Note: the PDK is modified. The flow below ran on IHP SG13G2 with a modified .lib file, in which the cells' delays, pin capacitances and power were randomly rescaled. The results are therefore not those of the original IHP SG13G2. The other PDK files (.lef, .gds, wire RC) are unchanged.

`src/rtl/memory_access.sv`:
```
// memory_access: pipeline stage after execute. Issues at most one data-bus
// access per instruction (request/grant, then response for loads), steers
// store lanes, extends load data, flags misaligned accesses, and registers
// everything for write-back. busy stalls earlier stages while an access is
// outstanding.
//
// Ports:
//   clk, reset          clock, async active-high reset
//   *_in                instruction fields from execute (alu_data_in = address)
//   stall, invalidate   downstream hold / flush of this stage
//   data_hazard, busy   to hazard unit
//   mem_*               data-bus request/grant + response handshake
//   *_out               registered results for write-back
module memory_access #(
    parameter logic [3:0] ECAUSE_LOAD_MISALIGNED  = 4'd4,
    parameter logic [3:0] ECAUSE_STORE_MISALIGNED = 4'd6
) (
    input  logic        clk,
    input  logic        reset,
    input  logic [31:0] pc_in,
    input  logic [31:0] next_pc_in,
    input  logic [31:0] alu_data_in,
    input  logic [31:0] rs2_data_in,
    input  logic [31:0] csr_data_in,
    input  logic        branch_taken_in,
    input  logic        load_in,
    input  logic        store_in,
    input  logic [1:0]  load_store_size_in,
    input  logic        load_signed_in,
    input  logic [1:0]  write_select_in,
    input  logic [5:0]  rd_addr_in,
    input  logic [11:0] csr_addr_in,
    input  logic        mret_in,
    input  logic        wfi_in,
    input  logic        valid_in,
    input  logic        exception_in,
    input  logic [3:0]  ecause_in,
    input  logic        stall,
    input  logic        invalidate,
    output logic [4:0]  data_hazard,
    output logic        busy,
    output logic        mem_req,
    output logic        mem_write,
    output logic [31:0] mem_addr,
    output logic [31:0] mem_wdata,
    output logic [3:0]  mem_strb,
    input  logic        mem_gnt,
    input  logic        mem_rvalid,
    input  logic [31:0] mem_rdata,
    output logic [31:0] pc_out,
    output logic [31:0] next_pc_out,
    output logic [31:0] csr_data_out,
    output logic [31:0] alu_data_out,
    output logic [31:0] load_data_out,
    output logic        branch_taken_out,
    output logic        mret_out,
    output logic        wfi_out,
    output logic        valid_out,
    output logic        exception_out,
    output logic [1:0]  write_select_out,
    output logic [5:0]  rd_addr_out,
    output logic [11:0] csr_addr_out,
    output logic [3:0]  ecause_out
);

    localparam logic [1:0] S_IDLE = 2'd0;
    localparam logic [1:0] S_REQ  = 2'd1;
    localparam logic [1:0] S_RSP  = 2'd2;
    localparam logic [1:0] S_HOLD = 2'd3;

    logic [1:0]  state, state_next;
    logic        done;
    logic [31:0] rbuf;
    logic        active, misaligned, mem_op, mis_fault, is_access, to_access;
    logic        req, complete, accept;
    logic [31:0] load_raw, load_ext;
    logic [7:0]  lane_b;
    logic [15:0] lane_h;

    assign active     = valid_in && !exception_in && !invalidate;
    assign misaligned = ((load_store_size_in == 2'd1) && alu_data_in[0]) ||
                        (load_store_size_in[1] && (alu_data_in[1:0] != 2'b00));
    assign mem_op     = load_in || store_in;
    assign mis_fault  = mem_op && misaligned;
    assign is_access  = active && mem_op && !misaligned;
    // done marks an access already finished but not yet taken by the output
    // registers (stall high); it suppresses a second request.
    assign to_access  = is_access && !done;

    always_comb begin
        state_next = state;
        req        = 1'b0;
        complete   = 1'b0;
        case (state)
            S_IDLE: begin
                req = to_access;
                if (to_access) begin
                    if (!mem_gnt)      state_next = S_REQ;
                    else if (store_in) complete   = 1'b1;
                    else               state_next = S_RSP;
                end
            end
            S_REQ: begin
                if (!to_access) begin
                    state_next = S_IDLE;
                end else begin
                    req = 1'b1;
                    if (mem_gnt) begin
                        if (store_in) begin
                            complete   = 1'b1;
                            state_next = S_IDLE;
                        end else begin
                            state_next = S_RSP;
                        end
                    end
                end
            end
            S_RSP: begin
                // A granted load is always drained; a flushed one just drops its data.
                if (mem_rvalid) begin
                    if (!active) begin
                        state_next = S_IDLE;
                    end else if (stall) begin
                        state_next = S_HOLD;
                    end else begin
                        complete   = 1'b1;
                        state_next = S_IDLE;
                    end
                end
            end
            default: begin
                if (!active) begin
                    state_next = S_IDLE;
                end else if (!stall) begin
                    complete   = 1'b1;
                    state_next = S_IDLE;
                end
            end
        endcase
    end

    assign mem_req     = req && !reset;
    assign busy        = !reset && (((state == S_RSP) && !mem_rvalid) || (to_access && !complete));
    assign accept      = !stall && !busy;
    assign data_hazard = active ? rd_addr_in[4:0] : '0;
    assign mem_write   = store_in;
    assign mem_addr    = {alu_data_in[31:2], 2'b00};

    always_comb begin
        mem_wdata = rs2_data_in;
        mem_strb  = 4'b1111;
        case (load_store_size_in)
            2'd0: begin
                mem_wdata = {4{rs2_data_in[7:0]}};
                mem_strb  = 4'b0001 << alu_data_in[1:0];
            end
            2'd1: begin
                mem_wdata = {2{rs2_data_in[15:0]}};
                mem_strb  = alu_data_in[1] ? 4'b1100 : 4'b0011;
            end
            default: ;
        endcase
    end

    always_comb begin
        load_raw = (state == S_HOLD) ? rbuf : mem_rdata;
        case (alu_data_in[1:0])
            2'd0:    lane_b = load_raw[7:0];
            2'd1:    lane_b = load_raw[15:8];
            2'd2:    lane_b = load_raw[23:16];
            default: lane_b = load_raw[31:24];
        endcase
        lane_h = alu_data_in[1] ? load_raw[31:16] : load_raw[15:0];
        case (load_store_size_in)
            2'd0:    load_ext = {{24{load_signed_in && lane_b[7]}}, lane_b};
            2'd1:    load_ext = {{16{load_signed_in && lane_h[15]}}, lane_h};
            default: load_ext = load_raw;
        endcase
    end

    always_ff @(posedge clk or posedge reset) begin
        if (reset) begin
            state <= S_IDLE;
            done  <= 1'b0;
            rbuf  <= '0;
        end else begin
            state <= state_next;
            if (!stall)        done <= 1'b0;
            else if (complete) done <= 1'b1;
            if ((state == S_RSP) && mem_rvalid) rbuf <= mem_rdata;
        end
    end

    always_ff @(posedge clk or posedge reset) begin
        if (reset) begin
            pc_out           <= '0;
            next_pc_out      <= '0;
            csr_data_out     <= '0;
            alu_data_out     <= '0;
            load_data_out    <= '0;
            branch_taken_out <= 1'b0;
            mret_out         <= 1'b0;
            wfi_out          <= 1'b0;
            valid_out        <= 1'b0;
            exception_out    <= 1'b0;
            write_select_out <= '0;
            rd_addr_out      <= '0;
            csr_addr_out     <= '0;
            ecause_out       <= '0;
        end else if (accept) begin
            pc_out           <= pc_in;
            next_pc_out      <= next_pc_in;
            csr_data_out     <= csr_data_in;
            alu_data_out     <= alu_data_in;
            load_data_out    <= (active && load_in && !misaligned) ? load_ext : '0;
            branch_taken_out <= branch_taken_in;
            mret_out         <= mret_in;
            wfi_out          <= wfi_in;
            valid_out        <= valid_in && !invalidate;
            exception_out    <= valid_in && !invalidate && (exception_in || mis_fault);
            write_select_out <= write_select_in;
            rd_addr_out      <= rd_addr_in;
            csr_addr_out     <= csr_addr_in;
            // An incoming fault keeps its own cause over a misalignment.
            if (!exception_in && mis_fault)
                ecause_out <= store_in ? ECAUSE_STORE_MISALIGNED : ECAUSE_LOAD_MISALIGNED;
            else
                ecause_out <= ecause_in;
        end
    end

endmodule

```
`config.mk`:
```
export PLATFORM = ihp-sg13g2
export DESIGN_NAME = memory_access
export DESIGN_NICKNAME = d
export VERILOG_FILES = /design/src/rtl/memory_access.sv
export SDC_FILE = /design/constraint.sdc
export NUM_CORES = 1
export LEC_CHECK = 0
export CELL_PAD_IN_SITES_DETAIL_PLACEMENT = 1
export CELL_PAD_IN_SITES_GLOBAL_PLACEMENT = 1
export CORE_UTILIZATION = 45
export DETAILED_ROUTE_END_ITERATION = 12
export DONT_BUFFER_PORTS = 1
export GPL_ROUTABILITY_DRIVEN = 0
export LIB_FILES = /design/modified/sg13g2_stdcell_typ_1p20V_25C.lib
export PLACE_DENSITY_LB_ADDON = 0.1
export SYNTH_ARGS = -nofsm -noshare
export SYNTH_HDL_FRONTEND = slang
export SYNTH_SLANG_ARGS = --single-unit
```
`constraint.sdc`:
```
create_clock -name clk -period 2.05 [get_ports clk]
set_input_delay 0.1025 -clock clk [delete_from_list [all_inputs] [get_ports clk]]
set_output_delay 0.1025 -clock clk [all_outputs]
set_load 0.05 [all_outputs]
```
`ihp-sg13g2_excerpts/config.mk`:
```
# Excerpt of ihp-sg13g2/config.mk
# A value set with ?= is a default, which the design's own settings replace.
export DONT_USE_CELLS += \
sg13g2_lgcp_1 \
sg13g2_sighold \
sg13g2_slgcp_1 \
sg13g2_dfrbp_2
export IO_PLACER_V ?= Metal2
export IO_PLACER_H ?= Metal3
export CORE_MARGIN ?= 17.5
export PLACE_DENSITY ?= 0.65
export MIN_ROUTING_LAYER    ?= Metal2
export MAX_ROUTING_LAYER    ?= Metal5
```
`ihp-sg13g2_excerpts/tech.lef`:
```
# Excerpt of ihp-sg13g2/lef/sg13g2_tech.lef
LAYER Metal1
  TYPE ROUTING ;
  DIRECTION HORIZONTAL ;
  PITCH 0.42 ;
  WIDTH 0.16 ;
END Metal1
LAYER Metal2
  TYPE ROUTING ;
  DIRECTION VERTICAL ;
  PITCH 0.48 ;
  WIDTH 0.20 ;
END Metal2
LAYER Metal3
  TYPE ROUTING ;
  DIRECTION HORIZONTAL ;
  PITCH 0.42 ;
  WIDTH 0.20 ;
END Metal3
LAYER Metal4
  TYPE ROUTING ;
  DIRECTION VERTICAL ;
  PITCH 0.48 ;
  WIDTH 0.20 ;
END Metal4
LAYER Metal5
  TYPE ROUTING ;
  DIRECTION HORIZONTAL ;
  PITCH 0.42 ;
  WIDTH 0.20 ;
END Metal5
# Excerpt of ihp-sg13g2/lef/sg13g2_stdcell.lef
SITE CoreSite
  CLASS CORE ;
  SIZE 0.48 BY 3.78 ;
END CoreSite
```
`ihp-sg13g2_excerpts/setRC.tcl`:
```
# Excerpt of ihp-sg13g2/setRC.tcl
# kohm/um and pF/um, for estimates until the routed wires are extracted.
set_layer_rc -layer Metal2 -resistance 2.53519E-03 -capacitance 1.69121E-04
set_layer_rc -layer Metal3 -resistance 1.54329E-03 -capacitance 1.82832E-04
set_layer_rc -layer Metal4 -resistance 6.31424E-04 -capacitance 1.66454E-04
set_layer_rc -layer Metal5 -resistance 6.84051E-04 -capacitance 8.57431E-05
set_wire_rc -signal -resistance 2.07259E-03 -capacitance 1.73072E-04
set_wire_rc -clock -resistance 2.48603E-03 -capacitance 1.44812E-04
```
`ihp-sg13g2_excerpts/modified/cells.lib`:
```
/* modified .lib (not the original values) */
/* Excerpt of the modified library that the flow read. Cells: for some kinds of gate, the type with
   the most instances after synthesis. It also covers part of the worst setup path after layout.
   Delay tables are given for some arcs of that path, cut to the rows and columns near its slews and
   loads. Where several tables fit an arc's edges, the slowest sets its delay; tables that set no
   delay on this path are left out. The other tables are samples, cut to their first index points.
   Other cells, attributes and tables are omitted. */
/* /design/modified/sg13g2_stdcell_typ_1p20V_25C.lib (modified) */
library (sg13g2_stdcell_typ_1p20V_25C) {
  delay_model : table_lookup;
  capacitive_load_unit (1,pf);
  leakage_power_unit : "1pW";
  time_unit : "1ns";
  voltage_unit : "1V";
  nom_voltage : 1.2;
  power_lut_template (POWER_7x7ds1) {
    variable_1 : input_transition_time;
    variable_2 : total_output_net_capacitance;
  }
  lu_table_template (TIMING_DELAY_7x7ds1) {
    variable_1 : input_net_transition;
    variable_2 : total_output_net_capacitance;
  }
  power_lut_template (passive_POWER_7x1ds1) {
    variable_1 : input_transition_time;
  }
  cell (sg13g2_a221oi_1) {
    area : 14.5152;
    cell_leakage_power : 88.3994;
    pin (Y) {
      direction : "output";
      function : "!((A1*A2)+(B1*B2)+C1)";
      max_capacitance : 0.3;
      timing () {
        related_pin : "A1";
        timing_sense : negative_unate;
        timing_type : combinational;
        cell_rise (TIMING_DELAY_7x7ds1) {
          index_1 ("0.0186, 0.0966, 0.174");
          index_2 ("0.001, 0.0234");
          values ( \
            "0.0694135, 0.199778", \
            "0.0878391, 0.21957", \
            "0.100627, 0.234489" \
          );
        }
      }
    }
    pin (A1) {
      direction : "input";
      capacitance : 0.00225458;
    }
    pin (A2) {
      direction : "input";
      capacitance : 0.00228188;
    }
    pin (B1) {
      direction : "input";
      capacitance : 0.00222264;
    }
    pin (B2) {
      direction : "input";
      capacitance : 0.00229565;
    }
    pin (C1) {
      direction : "input";
      capacitance : 0.00217048;
    }
  }
  cell (sg13g2_and3_1) {
    area : 12.7008;
    cell_leakage_power : 87.9972;
    pin (X) {
      direction : "output";
      function : "(A*B*C)";
      max_capacitance : 0.3;
      timing () {
        related_pin : "A";
        timing_sense : positive_unate;
        timing_type : combinational;
        cell_rise (TIMING_DELAY_7x7ds1) {
          index_1 ("0.0186, 0.0966, 0.174");
          index_2 ("0.001, 0.0234");
          values ( \
            "0.0746173, 0.137372", \
            "0.101011, 0.164189", \
            "0.120225, 0.184677" \
          );
        }
      }
    }
    pin (A) {
      direction : "input";
      capacitance : 0.0019525;
    }
    pin (B) {
      direction : "input";
      capacitance : 0.0019361;
    }
    pin (C) {
      direction : "input";
      capacitance : 0.00194231;
    }
  }
  cell (sg13g2_buf_1) {
    area : 7.2576;
    cell_leakage_power : 76.1187;
    pin (X) {
      direction : "output";
      function : "A";
      max_capacitance : 0.3;
      timing () {
        related_pin : "A";
        timing_sense : positive_unate;
        timing_type : combinational;
        cell_rise (TIMING_DELAY_7x7ds1) {
          index_1 ("0.0186, 0.0966, 0.174, 0.3294");
          index_2 ("0.039, 0.0648, 0.108");
          values ( \
            "0.14618, 0.212353, 0.322891", \
            "0.177445, 0.243515, 0.354222", \
            "0.197196, 0.263377, 0.373936", \
            "0.226491, 0.292373, 0.402803" \
          );
        }
      }
      internal_power () {
        related_pin : "A";
        rise_power (POWER_7x7ds1) {
          index_1 ("0.0186, 0.0966");
          index_2 ("0.001, 0.0234");
          values ( \
            "0.00531441, 0.00569571", \
            "0.00506204, 0.00537457" \
          );
        }
      }
    }
    pin (A) {
      direction : "input";
      capacitance : 0.00190125;
    }
  }
  cell (sg13g2_dfrbpq_1) {
    area : 48.9888;
    cell_leakage_power : 398.202;
    pin (Q) {
      direction : "output";
      function : "IQ";
      max_capacitance : 0.3;
      timing () {
        related_pin : "CLK";
        timing_sense : non_unate;
        timing_type : rising_edge;
        cell_fall (TIMING_DELAY_7x7ds1) {
          index_1 ("0.0186, 0.0966");
          index_2 ("0.001, 0.0234");
          values ( \
            "0.0910282, 0.12338", \
            "0.113217, 0.145643" \
          );
        }
      }
    }
    pin (CLK) {
      direction : "input";
      capacitance : 0.00216035;
      internal_power () {
        rise_power (passive_POWER_7x1ds1) {
          index_1 ("0.0186, 0.0966, 0.174");
          values ( \
            "0.0154655, 0.0149247, 0.0149617" \
          );
        }
      }
    }
    pin (D) {
      direction : "input";
      capacitance : 0.0011073;
    }
    pin (RESET_B) {
      direction : "input";
      capacitance : 0.00396759;
    }
    ff (IQ,IQN) {
      clear : "RESET_B'";
      clocked_on : "CLK";
      next_state : "D";
    }
  }
  cell (sg13g2_inv_1) {
    area : 5.4432;
    cell_leakage_power : 34.0217;
    pin (Y) {
      direction : "output";
      function : "!(A)";
      max_capacitance : 0.3;
      timing () {
        related_pin : "A";
        timing_sense : negative_unate;
        timing_type : combinational;
        cell_rise (TIMING_DELAY_7x7ds1) {
          index_1 ("0.0186, 0.0966, 0.174");
          index_2 ("0.001, 0.0234, 0.039");
          values ( \
            "0.0137783, 0.0568809, 0.0858518", \
            "0.0266884, 0.0853439, 0.115469", \
            "0.0331377, 0.10789, 0.141529" \
          );
        }
      }
    }
    pin (A) {
      direction : "input";
      capacitance : 0.00212191;
    }
  }
  cell (sg13g2_mux2_1) {
    area : 18.144;
    cell_leakage_power : 147.803;
    pin (X) {
      direction : "output";
      function : "(!S*A0)+(S*A1)";
      max_capacitance : 0.3;
      timing () {
        related_pin : "S";
        timing_sense : negative_unate;
        timing_type : combinational;
        when : "(A0 * !A1)";
        cell_fall (TIMING_DELAY_7x7ds1) {
          index_1 ("0.174, 0.3294, 0.6408");
          index_2 ("0.001, 0.0234");
          values ( \
            "0.110162, 0.147717", \
            "0.127556, 0.165165", \
            "0.152998, 0.190621" \
          );
        }
      }
      internal_power () {
        related_pin : "S";
        rise_power (POWER_7x7ds1) {
          index_1 ("0.0186, 0.0966, 0.174");
          index_2 ("0.001, 0.0234");
          values ( \
            "0.0111644, 0.0116326", \
            "0.0110521, 0.0114965", \
            "0.0110137, 0.011371" \
          );
        }
      }
    }
    pin (A0) {
      direction : "input";
      capacitance : 0.00205761;
    }
    pin (A1) {
      direction : "input";
      capacitance : 0.00213461;
    }
    pin (S) {
      direction : "input";
      capacitance : 0.00373723;
    }
  }
  cell (sg13g2_nand2_1) {
    area : 7.2576;
    cell_leakage_power : 38.1854;
    pin (Y) {
      direction : "output";
      function : "!(A*B)";
      max_capacitance : 0.3;
    }
    pin (A) {
      direction : "input";
      capacitance : 0.00210673;
    }
    pin (B) {
      direction : "input";
      capacitance : 0.00217403;
    }
  }
  cell (sg13g2_nand2_2) {
    area : 10.8864;
    pin (Y) {
      direction : "output";
      function : "!(A*B)";
      max_capacitance : 0.6;
      timing () {
        related_pin : "A";
        timing_sense : negative_unate;
        timing_type : combinational;
        cell_rise (TIMING_DELAY_7x7ds1) {
          index_1 ("0.174, 0.3294");
          index_2 ("0.001, 0.0468, 0.078");
          values ( \
            "0.0460068, 0.156444, 0.204627", \
            "0.0563097, 0.206735, 0.267429" \
          );
        }
      }
    }
    pin (A) {
      direction : "input";
      capacitance : 0.00408188;
    }
    pin (B) {
      direction : "input";
      capacitance : 0.00417058;
    }
  }
  cell (sg13g2_nand3_1) {
    area : 9.072;
    pin (Y) {
      direction : "output";
      function : "!(A*B*C)";
      max_capacitance : 0.3;
      timing () {
        related_pin : "B";
        timing_sense : negative_unate;
        timing_type : combinational;
        cell_fall (TIMING_DELAY_7x7ds1) {
          index_1 ("0.174, 0.3294");
          index_2 ("0.001, 0.0234, 0.039");
          values ( \
            "0.0925794, 0.244427, 0.335724", \
            "0.11476, 0.296186, 0.394572" \
          );
        }
      }
    }
    pin (A) {
      direction : "input";
      capacitance : 0.00210223;
    }
    pin (B) {
      direction : "input";
      capacitance : 0.00219693;
    }
    pin (C) {
      direction : "input";
      capacitance : 0.00217479;
    }
  }
  cell (sg13g2_nor2b_1) {
    area : 9.072;
    cell_leakage_power : 100.299;
    pin (Y) {
      direction : "output";
      function : "!(A+!B_N)";
      max_capacitance : 0.3;
    }
    pin (A) {
      direction : "input";
      capacitance : 0.00271884;
    }
    pin (B_N) {
      direction : "input";
      capacitance : 0.00210731;
    }
  }
  cell (sg13g2_nor4_2) {
    area : 21.7728;
    pin (Y) {
      direction : "output";
      function : "!(A+B+C+D)";
      max_capacitance : 0.6;
      timing () {
        related_pin : "B";
        timing_sense : negative_unate;
        timing_type : combinational;
        cell_rise (TIMING_DELAY_7x7ds1) {
          index_1 ("0.0186, 0.0966");
          index_2 ("0.001, 0.0468, 0.078");
          values ( \
            "0.0915057, 0.32784, 0.486522", \
            "0.113324, 0.350801, 0.5098" \
          );
        }
      }
    }
    pin (A) {
      direction : "input";
      capacitance : 0.00535576;
    }
    pin (B) {
      direction : "input";
      capacitance : 0.00531696;
    }
    pin (C) {
      direction : "input";
      capacitance : 0.00527502;
    }
    pin (D) {
      direction : "input";
      capacitance : 0.00514659;
    }
  }
  cell (sg13g2_o21ai_1) {
    area : 9.072;
    cell_leakage_power : 77.2504;
    pin (Y) {
      direction : "output";
      function : "!((A1+A2)*B1)";
      max_capacitance : 0.3;
      timing () {
        related_pin : "A1";
        timing_sense : negative_unate;
        timing_type : combinational;
        cell_rise (TIMING_DELAY_7x7ds1) {
          index_1 ("0.0186, 0.0966, 0.174");
          index_2 ("0.001, 0.0234");
          values ( \
            "0.0534732, 0.178902", \
            "0.0762786, 0.204826", \
            "0.0911072, 0.227012" \
          );
        }
      }
    }
    pin (A1) {
      direction : "input";
      capacitance : 0.00246123;
    }
    pin (A2) {
      direction : "input";
      capacitance : 0.00243864;
    }
    pin (B1) {
      direction : "input";
      capacitance : 0.00234303;
    }
  }
  cell (sg13g2_or2_1) {
    area : 9.072;
    cell_leakage_power : 76.9797;
    pin (X) {
      direction : "output";
      function : "(A+B)";
      max_capacitance : 0.3;
      timing () {
        related_pin : "A";
        timing_sense : positive_unate;
        timing_type : combinational;
        cell_rise (TIMING_DELAY_7x7ds1) {
          index_1 ("0.0186, 0.0966");
          index_2 ("0.001, 0.0234, 0.039");
          values ( \
            "0.0310017, 0.0672876, 0.0911757", \
            "0.0514417, 0.0880154, 0.111933" \
          );
        }
      }
    }
    pin (A) {
      direction : "input";
      capacitance : 0.00167875;
    }
    pin (B) {
      direction : "input";
      capacitance : 0.00156204;
    }
  }
  cell (sg13g2_tielo) {
    area : 7.2576;
    cell_leakage_power : 32.9734;
    pin (L_LO) {
      direction : "output";
      function : "0";
    }
  }
}
```
Results with the modified .lib:
# --- Use of the excerpt's cells after synthesis ---
synth_cells_by_type:
  columns: ["cell", "n", "total_area_um2"]
  rows:
  - ["mux2_1", 237, 4300.1]
  - ["dfrbpq_1", 224, 10973.5]
  - ["buf_1", 66, 479.0]
  - ["inv_1", 34, 185.1]
  - ["a221oi_1", 33, 479.0]
  - ["o21ai_1", 28, 254.0]
  - ["and3_1", 27, 342.9]
  - ["nand2_1", 26, 188.7]
  - ["nor2b_1", 13, 117.9]
  - ["nand3_1", 4, 36.3]
  - ["or2_1", 3, 27.2]
  - ["nor4_2", 2, 43.5]
  - ["nand2_2", 1, 10.9]
  - ["tielo", 1, 7.3]
  - ["types not in the excerpt (19)", 127, 2000.3]
  - ["all cells", 826, 19445.7]

# --- Slew, load and delay along the final worst setup path ---
# Extracted parasitics: loads include the wires, and delays are computed at the effective capacitance, not at the whole load.
layout_launch:
  path_type: "flip-flop to flip-flop"
  launch_clk_at_ns: 0.2613
layout_path_arcs:
  columns: ["cell", "arc", "edges", "input_wire_delay_ns", "input_slew_ns", "load_pF", "cell_delay_ns", "out_arrival_ns"]
  rows:
  - ["dfrbpq_1", "CLK to Q", "rise to fall", 0.0000, 0.0244, 0.0121, 0.1087, 0.3699]
  - ["nor4_2", "B to Y", "fall to rise", 0.0002, 0.0269, 0.0220, 0.2019, 0.5720]
  - ["nand3_1", "B to Y", "rise to fall", 0.0003, 0.2020, 0.0198, 0.2285, 0.8008]
  - ["nand2_2", "A to Y", "fall to rise", 0.0003, 0.1919, 0.0153, 0.0829, 0.8840]
  - ["buf_1", "A to X", "rise to rise", 0.0003, 0.0660, 0.0526, 0.1982, 1.0825]
  - ["buf_1", "A to X", "rise to rise", 0.0026, 0.2014, 0.0413, 0.2078, 1.2929]
  - ["buf_1", "A to X", "rise to rise", 0.0008, 0.1601, 0.0470, 0.2139, 1.5076]
  - ["mux2_1", "S to X", "rise to fall", 0.0002, 0.1806, 0.0080, 0.1226, 1.6304]
layout_path_end:
  t_arrival_ns: 1.6305
  required_ns: 2.2271
  setup_slack_ns: 0.5965

Results with the modified .lib:
==> run summary <==
WP data arrival = 1630 ps
WL final = 53.1 mm
via count = 7490
Clock Tree Buf Depth = 3
Commonest cells post-synth = mux2_1 (237), dfrbpq_1 (224), buf_1 (66), inv_1 (34), a221oi_1 (33)
flops & latches, synth = 224
Ports = 497
Core Box Area = 42300 um^2
clock slew seen by the registers of the worst setup and hold paths = 20 ps
antenna-violating nets left = 0
via density per instance = 7.13
CP max stage delay = 230 ps
largest cells by area after synthesis = dfrbpq_1 (56%), mux2_1 (22%), buf_16 (4.2%)
compound-gate portion of the synthesized area = 0.0632
Sinks on Clock Net = 224
clk_skew = 17.4 ps
Yosys cell types = 33
sequence of cells on the critical path = nor4_2 > nand3_1 > nand2_2 > buf_1 > buf_1 > buf_1 > mux2_1
layout net count = 1285
CP Data Required Time = 2230 ps
mux contribution to synthesized area = 0.223
fin crit share = 0.709
die width = 243 um
tapcell count = 0
DPL Wire Length = 39.0 mm
final setup fails = 0
critical path launch point type = flop
Worst Setup End Kind = flop
htree depth = 2
Syn. warnings = 1
global-route usage over all layers = 0.110
Synth Flop Type = dfrbpq_1
clock latency on the worst-skew pair = 260 ps
PortBufs = 0
Syn-to-layout area delta = 19.3%
Yosys top cell area share = 0.564
post-synth top area cell = dfrbpq_1
first-pass GRT wire length = 72.2 mm
CTS tree = built
Tightest Hold Check Type = in2reg
CP delay by family, top = buffers and inverters
count leader, synth = mux2_1
Die Y-Extent = 243 um
share of cells above drive strength 1 = 0.0419
simple-gate share of the synthesized area = 0.0575
CP Max Fanout = 8
1st-pass router iterations = 4
clk root buf = buf_8
Slowest-stage cell, CP = nand3_1
r2r setup slk = 600 ps
largest family of logic cells by synthesized area = multiplexers
XOR/XNOR share of the synthesized area = 0
Post-Syn Area = 19400 um^2
worst setup path category = reg2reg
Slew Limit Fails = 0
status = finished clean
Worst Hold Launch = stall
RSZ-0062 raised after global routing = false
CTS Buf Count = 33
Top cell by count, worst path = buf_1
final worst path period need = 1450 ps
initial core utilization = 0.459
# diodes = 0
worst path buffer plus inverter count = 3
Slew headroom = 0.806
CP Launch Point = done
cells after synthesis = 826
Fmax achieved = 0.688 GHz
# rows = 54
Leak Pwr = 796 nW
final setup TNS = 0 ps
post-route cell area = 23200 um^2
Peak VDD IR = 0.0158 V
die area = 59000 um^2
largest net degree at the start of global routing = 49
placed cell areas = 18600 um^2
initial DRC count = 508
FF-to-FF Start = done
Hold Vio Cnt, Final = 0
Max Cap Viol = 0
Avg Inst Size Synth = 23.5 um^2
max-fanout violation count = 0
Post-route DRC = 0
initial antenna violation count = 0
sequential element share of the synthesized area = 0.564
WHS = 24.3 ps
PwrDens = 654 nW/um^2
Avg WL per Cell = 50.5 um
Least-Margin Pin Slew = 487 ps
final core utilization = 0.548
GRT Residual Overflow = 0
vias in the first global route = 8148
## cell usage in the layout (no fill, tap or decap), drive strengths merged
cell type / netlist / final
dlygate4sd3: 0 / 196
buf: 107 / 135
mux2: 237 / 237
a221oi: 33 / 33
or4: 2 / 2
a21o: 1 / 1
inv: 34 / 34
nand2b: 4 / 4
nor2b: 13 / 13
and2: 12 / 12
nor2: 8 / 8
and3: 28 / 28
nor4: 3 / 3
nand2: 27 / 27
nor3: 5 / 5
o21ai: 28 / 28
nand3: 4 / 4
mux4: 1 / 1
a22oi: 27 / 27
tielo: 1 / 2
a21oi: 21 / 21
nand4: 3 / 3
or2: 3 / 3
dfrbpq: 224 / 224
## stage by stage
| stage | worst slack [ps] | power [mW] | instances |
|---|---|---|---|
| floorplan | 881 | 11.7 | 827 |
| global placement | 681 | 11.8 | 822 |
| detailed placement | 576 | 11.9 | 822 |
| CTS | 613 | 15.1 | 1027 |
| global route | 425 | 15.5 | 1051 |
| finish | 597 | 15.2 | 1051 |
## power by group
group,switching (mW),total [mW],internal [mW]
Combinational,0.514,1.42,0.908
Sequential,1.09,10.6,9.56
Clock,1.10,3.10,2.00
## logic make-up after synthesis
group	after synthesis
AOI/OAI and AO/OA	110
buffers and inverters	141
DFF	224
muxes	238
other	1
and+or+nand+nor	112
## path summary, 6_finish.rpt
check / to / cells after the start
setup reg to reg: next_pc_out[20] / 7
hold reg to reg: rbuf[28] / 1
setup / recovery: next_pc_out[20] / 7
min in group asynchronous: pc_out[28] / 2
hold / removal: load_data_out[7] / 3
max in group asynchronous: next_pc_out[6] / 6
## flip-flops by register name, summed over array words and instances, names as in the netlist
name and count:
alu_data_out 32, branch_taken_out 1, csr_addr_out 12, csr_data_out 32
done 1, ecause_out 4, exception_out 1, load_data_out 32
mret_out 1, next_pc_out 32, pc_out 32, rbuf 32
rd_addr_out 6, state 2, valid_out 1, wfi_out 1
write_select_out 2
## area by class of cell
| type | count | area [um^2] |
|---|---|---|
| tie cells | 2 | 14.5 |
| repair buffers | 298 | 3950 |
| clock buffers | 33 | 1390 |
| multi-input cells | 460 | 6690 |
| inverters | 34 | 187 |
| fillers | 2385 | 19100 |
| flip-flops and latches | 224 | 11000 |
## worst register-to-register path, stage by stage, from the launching register on
cell and delay (ps):
dfrbpq_1 110, nor4_2 200, nand3_1 230, nand2_2 80, buf_1 200, buf_1 210, buf_1 210, mux2_1 120
## metal layers
metal	routed length, um	vias up	share of wire	GRT usage
Metal1	-	3548	-	-
Metal2	28000	3834	0.53	0.262
Metal3	24300	108	0.46	0.182
Metal4	806	0	0.015	0.00259
Metal5	0	-	0	0
## what timing repair did
item | 4_1_cts | 5_1_grt
gates resized for setup | 0 | 0
setup buffers | 0 | 0
hold endpoints to repair | 200 | 27
hold buffers | 172 | 24
Power figures use the tool's default switching activity.
